==> src/rtl/logic_seq_pkg.sv <==
// Shared encodings for the logic-unit sequencer: command ops, one-hot selects,
// FSM states and the op-to-select mapping.
package logic_seq_pkg;

    localparam logic [1:0] OP_AND  = 2'b00;
    localparam logic [1:0] OP_OR   = 2'b01;
    localparam logic [1:0] OP_XOR  = 2'b10;
    localparam logic [1:0] OP_RSVD = 2'b11;

    localparam logic [2:0] ONEHOT_AND  = 3'b001;
    localparam logic [2:0] ONEHOT_OR   = 3'b010;
    localparam logic [2:0] ONEHOT_XOR  = 3'b100;
    localparam logic [2:0] ONEHOT_NONE = 3'b000;

    typedef enum logic [1:0] {
        IDLE  = 2'd0,
        ISSUE = 2'd1,
        RESP  = 2'd2
    } seqState_t;

    // The reserved op maps to no select, so the logic unit never sees a multi-hot code.
    function automatic logic [2:0] opToOneHot(input logic [1:0] op);
        logic [2:0] oh;
        case (op)
            OP_AND:  oh = ONEHOT_AND;
            OP_OR:   oh = ONEHOT_OR;
            OP_XOR:  oh = ONEHOT_XOR;
            default: oh = ONEHOT_NONE;
        endcase
        return oh;
    endfunction

endpackage

==> src/rtl/logic_op_sequencer.sv <==
// Initiator-side controller for the one-hot-opcode logic unit.
// Define LOGIC_SEQ_ONEHOT_CHECK_EN to capture only the selected result and flag stray results.
//
// state | meaning
// IDLE  | waiting for a command (cmdReady=1)
// ISSUE | operands/opCode driven to the logic unit, result settles
// RESP  | result held on rspData/rspErr until consumed
module logic_op_sequencer
    import logic_seq_pkg::*;
#(
    parameter int WIDTH   = 4,
    parameter int OPCNT_W = 8
) (
    input  logic               clk,
    input  logic               rstN,
    input  logic               cmdValid,
    output logic               cmdReady,
    input  logic [1:0]         cmdOp,
    input  logic [WIDTH-1:0]   cmdA,
    input  logic [WIDTH-1:0]   cmdB,
    output logic [2:0]         luOpCode,
    output logic [WIDTH-1:0]   luA,
    output logic [WIDTH-1:0]   luB,
    input  logic [WIDTH-1:0]   luResultA,
    input  logic [WIDTH-1:0]   luResultO,
    input  logic [WIDTH-1:0]   luResultX,
    output logic               rspValid,
    input  logic               rspReady,
    output logic [WIDTH-1:0]   rspData,
    output logic               rspErr,
    output logic [OPCNT_W-1:0] opCount
);

    seqState_t state, stateNext;
    logic [WIDTH-1:0] issueData;
    logic             issueErr;

    assign cmdReady = (state == IDLE);
    assign rspValid = (state == RESP);

    always_ff @(posedge clk or negedge rstN) begin
        if (!rstN) state <= IDLE;
        else       state <= stateNext;
    end

    always_comb begin
        stateNext = state;
        case (state)
            IDLE: begin
                if (cmdValid) stateNext = (cmdOp == OP_RSVD) ? RESP : ISSUE;
            end
            ISSUE:   stateNext = RESP;
            RESP: begin
                if (rspReady) stateNext = IDLE;
            end
            default: stateNext = IDLE;
        endcase
    end

`ifdef LOGIC_SEQ_ONEHOT_CHECK_EN
    // A correct logic unit gates every non-selected bus to zero.
    always_comb begin
        issueData = '0;
        issueErr  = 1'b0;
        case (luOpCode)
            ONEHOT_AND: begin
                issueData = luResultA;
                issueErr  = (luResultO != '0) || (luResultX != '0);
            end
            ONEHOT_OR: begin
                issueData = luResultO;
                issueErr  = (luResultA != '0) || (luResultX != '0);
            end
            ONEHOT_XOR: begin
                issueData = luResultX;
                issueErr  = (luResultA != '0) || (luResultO != '0);
            end
            default: begin
                issueData = '0;
                issueErr  = 1'b0;
            end
        endcase
    end
`else
    always_comb begin
        issueData = luResultA | luResultO | luResultX;
        issueErr  = 1'b0;
    end
`endif

    always_ff @(posedge clk or negedge rstN) begin
        if (!rstN) begin
            luOpCode <= ONEHOT_NONE;
            luA      <= '0;
            luB      <= '0;
            rspData  <= '0;
            rspErr   <= 1'b0;
            opCount  <= '0;
        end else begin
            case (state)
                IDLE: begin
                    if (cmdValid) begin
                        luA      <= cmdA;
                        luB      <= cmdB;
                        luOpCode <= opToOneHot(cmdOp);
                        if (cmdOp == OP_RSVD) begin
                            rspData <= '0;
                            rspErr  <= 1'b1;
                        end
                    end
                end
                ISSUE: begin
                    rspData <= issueData;
                    rspErr  <= issueErr;
                end
                RESP: begin
                    if (rspReady) begin
                        luOpCode <= ONEHOT_NONE;
                        if (!rspErr) opCount <= opCount + OPCNT_W'(1);
                    end
                end
                default: ;
            endcase
        end
    end

endmodule

==> config.mk <==
export PLATFORM = asap7
export DESIGN_NAME = logic_op_sequencer
export DESIGN_NICKNAME = d
export VERILOG_FILES = /design/src/rtl/logic_seq_pkg.sv /design/src/rtl/logic_op_sequencer.sv
export SDC_FILE = /design/constraint.sdc
export NUM_CORES = 1
export LEC_CHECK = 0
export ABC_AREA = 0
export BUFFER_PORTS_ARGS = -buffer_cell BUFx4_ASAP7_75t_R
export CORE_ASPECT_RATIO = 0.6
export CORE_UTILIZATION = 49
export CORNER = BC
export DETAILED_ROUTE_END_ITERATION = 8
export PLACE_DENSITY = 0.86
export SLEW_MARGIN = 10
export SYNTH_ARGS = -nofsm -noshare
export SYNTH_HDL_FRONTEND = slang
export SYNTH_SLANG_ARGS = --single-unit
==> constraint.sdc <==
# times in ps, capacitances in fF
create_clock -name clk -period 180 [get_ports clk]
set_input_delay 9 -clock clk [delete_from_list [all_inputs] [get_ports clk]]
set_output_delay 9 -clock clk [all_outputs]
set_load 1 [all_outputs]
==> results of run 1 <==
==> state kept, by name, summed over array words and instances, names as in the netlist <==
name      flops
state         2
opCount       8
rspErr        1
luA           4
rspData       4
luOpCode      3
luB           4
==> layer usage <==
metal,vias to the layer above,GRT usage [%],wire (um)
M1,559,-,-
M2,779,16.42,132
M3,112,19.04,218
M4,34,3.578,46
M5,0,3.291,29
M6,0,0,0
M7,-,0,0
==> what timing repair did <==
item                                    CTS  global route
hold buffers                             22             0
endpoints found under the setup margin    0             0
hold endpoints to repair                 37             0
==> path summary, 6_finish.rpt <==
path	startpoint	to	slack (ps)	depth (start not counted)
worst max register to register	opCount[0]	opCount[7]	8	4
worst max-delay path	opCount[0]	opCount[7]	8	4
worst min register to register	opCount[7]	opCount[7]	43	2
max in group asynchronous	rstN	luOpCode[2]	152	3
worst min-delay path	rspReady	state[1]	0.8	4
min in group asynchronous	rstN	rspData[2]	2	3
==> power by group <==
| part | internal (W) | switching [W] |
|---|---|---|
| Combinational | 0.000287 | 0.000186 |
| Sequential | 0.000316 | 0.0000611 |
| Clock | 0.0000263 | 0.0000683 |
==> synth_stat cells <==
cell type | n | area (um^2)
BUFx2 | 2 | 0.1458
NAND2x1 | 3 | 0.2624
OAI21x1 | 3 | 0.3499
AO32x1 | 5 | 0.5832
XNOR2x1 | 2 | 0.3499
AND3x1 | 2 | 0.1750
XNOR2x2 | 4 | 0.6415
AO21x1 | 12 | 1.050
AND2x2 | 5 | 0.4374
BUFx3 | 2 | 0.1750
TIEHIx1 | 1 | 0.04374
NOR2x1 | 8 | 0.6998
OA21x2 | 1 | 0.1021
DFFASRHQNx1 | 26 | 9.856
INVx2 | 1 | 0.05832
AND5x1 | 3 | 0.3499
INVx1 | 27 | 1.181
OR3x1 | 8 | 0.6998
OR4x1 | 4 | 0.4082
==> per-stage QoR <==
step	power, W	worst slack [ps]	cell area (um^2)	hold slack (ps)	utilization [%]
2_1_floorplan	0.0006185	13.48	18.66	-7.904	-
3_3_place_gp	0.0008265	18.82	24.92	17.69	75.22
6_report	0.0009453	7.773	26.81	0.8344	80.94
5_1_grt	0.0009743	3.954	26.81	0.4631	80.94
4_1_cts	0.0009371	9.749	26.81	0.2998	80.94
3_5_place_dp	0.0008344	16.25	24.92	17.97	75.22
==> cell families after synthesis <==
family	synth area share (%)
flip-flops	56.10
XOR/XNOR	5.643
AO/OA/AOI/OAI	11.87
other	0.2490
buffers and inverters	8.880
AND/OR/NAND/NOR	17.26
==> cell type report <==
class | instances | area [um^2]
clock buffer | 3 | 0.2187
tie | 26 | 1.137
clock inverter | 1 | 0.07290
multi-input combinational | 60 | 6.109
timing repair buffer | 78 | 7.246
sequential | 26 | 9.856
inverter | 28 | 1.239
fill | 142 | 6.313
tap | 32 | 0.9331
==> tightest hold or removal path, delay by kind of cell <==
family                 cells  cell delay, ps
buffers and inverters      2              27
AND/OR/NAND/NOR            2              17
==> key figures, run 1 <==
Route
  – Iter 0 DRT Violations: 23
  – Final Routed Wirelength: 427 um
  – Via/cell ratio: roughly 6
  – WL/cell: 1.681 um
  – Drt pass-1 iters: 3
  – Drc violations: 0
  – Post-route ant nets: 0
  – Routed via count: between 1000 and 1500

Cells and area
  – Most frequent cells in the layout: 51 x BUFx4, 27 x INVx1, 26 x DFFASRHQNx1, 26 x TIEHIx1, 25 x BUFx2
  – Nets: around 250
  – Area Growth Syn to Fin: 52.61%
  – Fraction of layout cells with a size suffix above 1: 41.89%
  – Commonest non-fill, non-tap cell in the layout: BUFx4
  – Layout Cells excl Fill: between 200 and 300
  – Ant diodes: 0

Logic synthesis
  – Post-Synthesis Cell Area: about 18 um^2
  – Syn_area_per_cell: between 0.1 and 0.15 um^2
  – Register bit total from synthesis: 26
  – Seq/Total Area, Yosys: between 50% and 60%
  – Distinct cells, synth: 19
  – Synth warn: 1
  – Mapped Cells: between 100 and 150

Clock tree
  – Clock buffer depth: 2
  – TritonCTS buffer count: 3
  – H-tree depth: 1
  – Postcts setup bufs: 0
  – CTS clk-pin slew, worst paths: about 33 ps
  – CTS root buf: BUFx2
  – Clock Latency Late Sink: ~38 ps
  – CTS tree: done
  – Sinks on the clock net: 26
  – Post_cts resized: 0

Place
  – Port bufs: a little over 50
  – Placed cell count: around 230
  – Final Wtd Congestion: 0.5461
  – DP HPWL: about 290 um

Global routing
  – GRT Util Overall: about 8.6%
  – First-pass GRT wire length: between 700 and 800 um
  – Overflow after GRT: 0
  – Largest net degree at the start of global routing: 27
  – Number of global-route vias before repair: approximately 1500

STA
  – Setup Total Neg Slack: 0 ps
  – Max-slew headroom: between 70 and 80%
  – Least-Margin Pin Slew: roughly 86 ps
  – Final period util: 95.68%
  – Final setup viols: 0
  – Final number of hold-violating endpoints: 0
  – Post-layout min period: between 150 and 200 ps
  – Max Clock Freq: around 5800 MHz
  – RSZ-0062 raised after global routing: no
  – Worst Skew: 3.221 ps
  – Fin. max-slew vios: 0

Worst setup path
  – Worst Path Required: 204 ps
  – Worst path bufs/invs: 0
  – Critical Path Slowest Stage Cell: DFFASRHQNx1
  – Worst setup SP type: flip-flop
  – Crit-path cells: OR4x1 -> OR4x1 -> OR4x1 -> XNOR2x1
  – Critical Path Max Stage Delay: ~52 ps
  – Delay-heaviest family, CP: simple AND/OR/NAND/NOR gates
  – Most used cell, CP: OR4x1
  – Kind of critical path: reg2reg
  – Critical-path maximum fanout: 4
  – Arrival time of the worst setup path: 197 ps
  – Worst Setup End Kind: flip-flop

Power
  – Leak: 13.27 nW
  – Peak supply drop: approximately 0.010 V
  – Pwr Density: 35250 nW/um^2

Die
  – Die ar.: roughly 65 um^2
  – Initial Util: 53.04%
  – Die Y: roughly 6.6 um
  – # rows: 16
  – Die X: 9.730 um
  – Top Ports: 52
  – Core area: between 30 and 40 um^2

Run
  – Max-cap violations: 0

Worst hold path
  – Min-Delay Path Class: in2reg

Outcome
  – Outcome: complete, no violations
Note: power is estimated with default switching activity, not from simulation.
==> inputs of run 2 (changes only) <==
--- a/config.mk
+++ b/config.mk
@@ -8,10 +8,11 @@
 export ABC_AREA = 0
 export BUFFER_PORTS_ARGS = -buffer_cell BUFx4_ASAP7_75t_R
 export CORE_ASPECT_RATIO = 0.6
-export CORE_UTILIZATION = 49
+export CORE_UTILIZATION = 51
 export CORNER = BC
+export CTS_BUF_LIST = BUFx8_ASAP7_75t_R
 export DETAILED_ROUTE_END_ITERATION = 8
-export PLACE_DENSITY = 0.86
+export PLACE_DENSITY = 0.88
 export SLEW_MARGIN = 10
 export SYNTH_ARGS = -nofsm -noshare
 export SYNTH_HDL_FRONTEND = slang
==> constraint.sdc (replaced) <==
# times in ps, capacitances in fF
create_clock -name clk -period 195 [get_ports clk]
set_input_delay 9.75 -clock clk [delete_from_list [all_inputs] [get_ports clk]]
set_output_delay 9.75 -clock clk [all_outputs]
set_load 1 [all_outputs]
==> run 2 against run 1 <==
Net effect: first-iteration DRC count is 61% lower; critical path depth stayed put; global-route usage is 0.79 points lower; via count shrank 9.0%; register-to-register slack better by 12 ps; flip-flop and latch count unchanged; routed wire length is 17% lower; non-clock buffer count shrank 11; clock-buffer cell count unchanged; critical path type unchanged; critical endpoint unchanged; largest cell class unchanged.
==> key figures, run 2 (synthesized netlist as in run 1, its figures left out) <==
Power
  – Peak supply drop: 0.008696 V (-16%)
  – Net Sw Frac: 30.86% (-2.5 points)
  – Sequential power share: 39.6% (-0.3 points)
  – Leak: 13.03 nW (-1.9%)
  – Combinational fraction of design power: 45.9% (-4.2 points)
  – Clk pwr share: 14.4% (+4.4 points)
  – Pwr Density: 34030 nW/um^2 (-3.5%)
  – Design internal power: 0.0006168 W (-2.0%)
  – Switch Pwr: 0.0002753 W (-13%)

Cells and area
  – Fraction of layout cells with a size suffix above 1: 38.57% (-3.3 points)
  – Area Growth Syn to Fin: 49.21%
  – Nets: 238 (-4.4%)
  – Largest register by flop count: opCount
  – Layout fillers: 150 (+5.6%)
  – Most frequent cells in the layout: 51 x BUFx4, 27 x INVx1, 26 x DFFASRHQNx1, 26 x TIEHIx1, 13 x BUFx2
  – Layout Cells excl Fill: 242 (-4.7%)
  – Max reg flops: 8 (unchanged)
  – Commonest non-fill, non-tap cell in the layout: BUFx4
  – Design Area, Final: 26.21 um^2 (-2.2%)
  – Ant diodes: 0 (unchanged)

Run
  – Max-cap violations: 0 (unchanged)

Route
  – Routed M2 length: 114 um (-14%)
  – Routed wl M4: 46 um (unchanged)
  – Final Routed Wirelength: 356 um (-17%)
  – Iter 0 DRT Violations: 9 (-61%)
  – Highest Signal Layer: M5
  – Drt pass-1 iters: 4 (+1)
  – Post-route ant nets: 0 (unchanged)
  – Routed via count: 1351 (-9.0%)
  – WL/cell: 1.471 um (-12%)
  – Via/cell ratio: 5.583 (-4.4%)
  – WL M3: 169 um (-22%)
  – Drc violations: 0 (unchanged)

Clock tree
  – CTS root buf: BUFx8
  – Post_cts resized: 0 (unchanged)
  – Clock Latency Late Sink: 34 ps (-3 ps)
  – Cts hold-fix bufs: 13 (-41%)
  – Postcts setup bufs: 0 (unchanged)
  – TritonCTS buffer count: 3 (unchanged)
  – Sinks on the clock net: 26 (unchanged)
  – Clock buffer depth: 2 (unchanged)
  – CTS clk-pin slew, worst paths: 13 ps (-20 ps)
  – CTS tree: done
  – H-tree depth: 1 (unchanged)

Worst setup path
  – Arrival time of the worst setup path: 197 ps (about the same)
  – Worst reg2reg path endpoint: opCount[7]
  – CP Launch Point: opCount[2]
  – Worst setup SP type: flip-flop
  – Crit path depth: 4 (unchanged)
  – Worst Setup End Kind: flip-flop
  – Worst Path Required: 216 ps (+12 ps)
  – Kind of critical path: reg2reg
  – Crit-path cells: OR4x1 -> OR4x1 -> OR4x1 -> XNOR2x1
  – Worst path bufs/invs: 0 (unchanged)
  – Critical Path Max Stage Delay: 52 ps (about the same)
  – Delay-heaviest family, CP: simple AND/OR/NAND/NOR gates
  – Worst r2r src: opCount[2]
  – Critical Path Slowest Stage Cell: DFFASRHQNx1
  – Worst Reg-to-Reg Cells: 4 (unchanged)
  – Most used cell, CP: OR4x1
  – Last element of the critical path: opCount[7]
  – Critical-path maximum fanout: 4 (unchanged)
  – Flop2flop setup slack: 19 ps (+12 ps)

Outcome
  – Outcome: complete, no violations

STA
  – Post-layout min period: 175.7 ps (+3.429 ps)
  – Fin. max-slew vios: 0 (unchanged)
  – Max Clock Freq: 5693 MHz (-2.0%)
  – Setup Total Neg Slack: 0 ps (unchanged)
  – Worst Skew: 1.103 ps (-2.117 ps)
  – Max-slew headroom: 73.97% (+0.90 points)
  – RSZ-0062 raised after global routing: no
  – Least-Margin Pin Slew: 83.31 ps (-2.871 ps)
  – Final number of hold-violating endpoints: 0 (unchanged)
  – Final period util: 90.08% (-5.6 points)
  – Final setup viols: 0 (unchanged)

Die
  – Die ar.: 62.69 um^2 (-2.9%)
  – Top Ports: 52 (unchanged)
  – Core area: 32.43 um^2 (-2.1%)
  – # rows: 16 (unchanged)
  – Initial Util: 54.18% (+1.1 points)
  – Die X: 9.577 um (-1.6%)
  – Die Y: 6.546 um (-1.4%)

Place
  – DP HPWL: 281.8 um (-1.8%)
  – Final Wtd Congestion: 0.5516 (+1.0%)
  – Placed cell count: 226 (-0.88%)
  – Placed inst area: 24.74 um^2 (-0.70%)
  – Port bufs: 51 (unchanged)

Global routing
  – First-pass GRT wire length: 615 um (-14%)
  – GRT Util Overall: 7.852% (-0.79 points)
  – Overflow after GRT: 0 (unchanged)
  – Largest net degree at the start of global routing: 27 (unchanged)
  – Number of global-route vias before repair: 1374 (-8.1%)

Worst hold path
  – Min-Delay Path Class: in2reg
  – Hold path depth: 3 (-1)
==> run 2: changes by cell type in the layout (fill, tap and decap cells not counted) <==
cell / before / now
BUFx3: 5 / 3
BUFx8: 0 / 3
INVx3: 1 / 0
BUFx2: 25 / 13
==> run 2: worst min-delay path by stage <==
stage,startpoint,to,slack (ps)
after floorplan,rstN,luA[0],-7
after CTS,cmdA[3],luA[3],4
after global routing,cmdOp[1],state[0],3
after global placement,rstN,luA[3],18
after detailed placement,rstN,luA[3],18
final,cmdA[3],luA[3],4
==> run 2: routing by layer <==
| metal | vias to the layer above | GRT usage (%) |
|---|---|---|
| M1 | 535 | - |
| M2 | 675 | 15.45 |
| M3 | 106 | 15.25 |
| M4 | 35 | 4.368 |
| M5 | 0 | 3.835 |
| M6 | 0 | 0 |
| M7 | - | 0 |
==> run 2: power by group through the flow <==
stage	clock network, W	registers [W]	logic (W)
after global placement	0	0.000355	0.000397
after floorplan	0	0.000348	0.000223
after CTS	0.000130	0.000353	0.000413
after detailed placement	0	0.000358	0.000402
final	0.000129	0.000353	0.000410
after global routing	0.000135	0.000359	0.000429
==> run 2: worst reg2reg max path: stages (launching register included) <==
cell	delay [ps]
DFFASRHQNx1	52
OR4x1	30
OR4x1	36
OR4x1	34
XNOR2x1	10
==> run 2: layout make-up <==
cell class              instances  area (um^2)  share of cell area [%]
well taps                      32       0.9331                   3.560
tie cells                      26        1.137                   4.338
inverters                      28        1.239                   4.727
multi-input cells              60        6.109                   23.30
clock buffers                   3       0.5249                   2.002
flip-flops and latches         26        9.856                   37.60
repair buffers                 67        6.415                   24.47
==> run 2: stage by stage <==
stage	hold WS, ps	total power, W	util [%]	setup WS [ps]
floorplan	-7.154	0.0005709	-	28.48
global placement	17.82	0.0007516	76.30	25.05
detailed placement	18.14	0.0007597	76.30	22.67
CTS	3.923	0.0008956	80.85	20.14
global route	2.975	0.0009235	80.85	14.10
finish	4.312	0.0008921	80.85	19.34
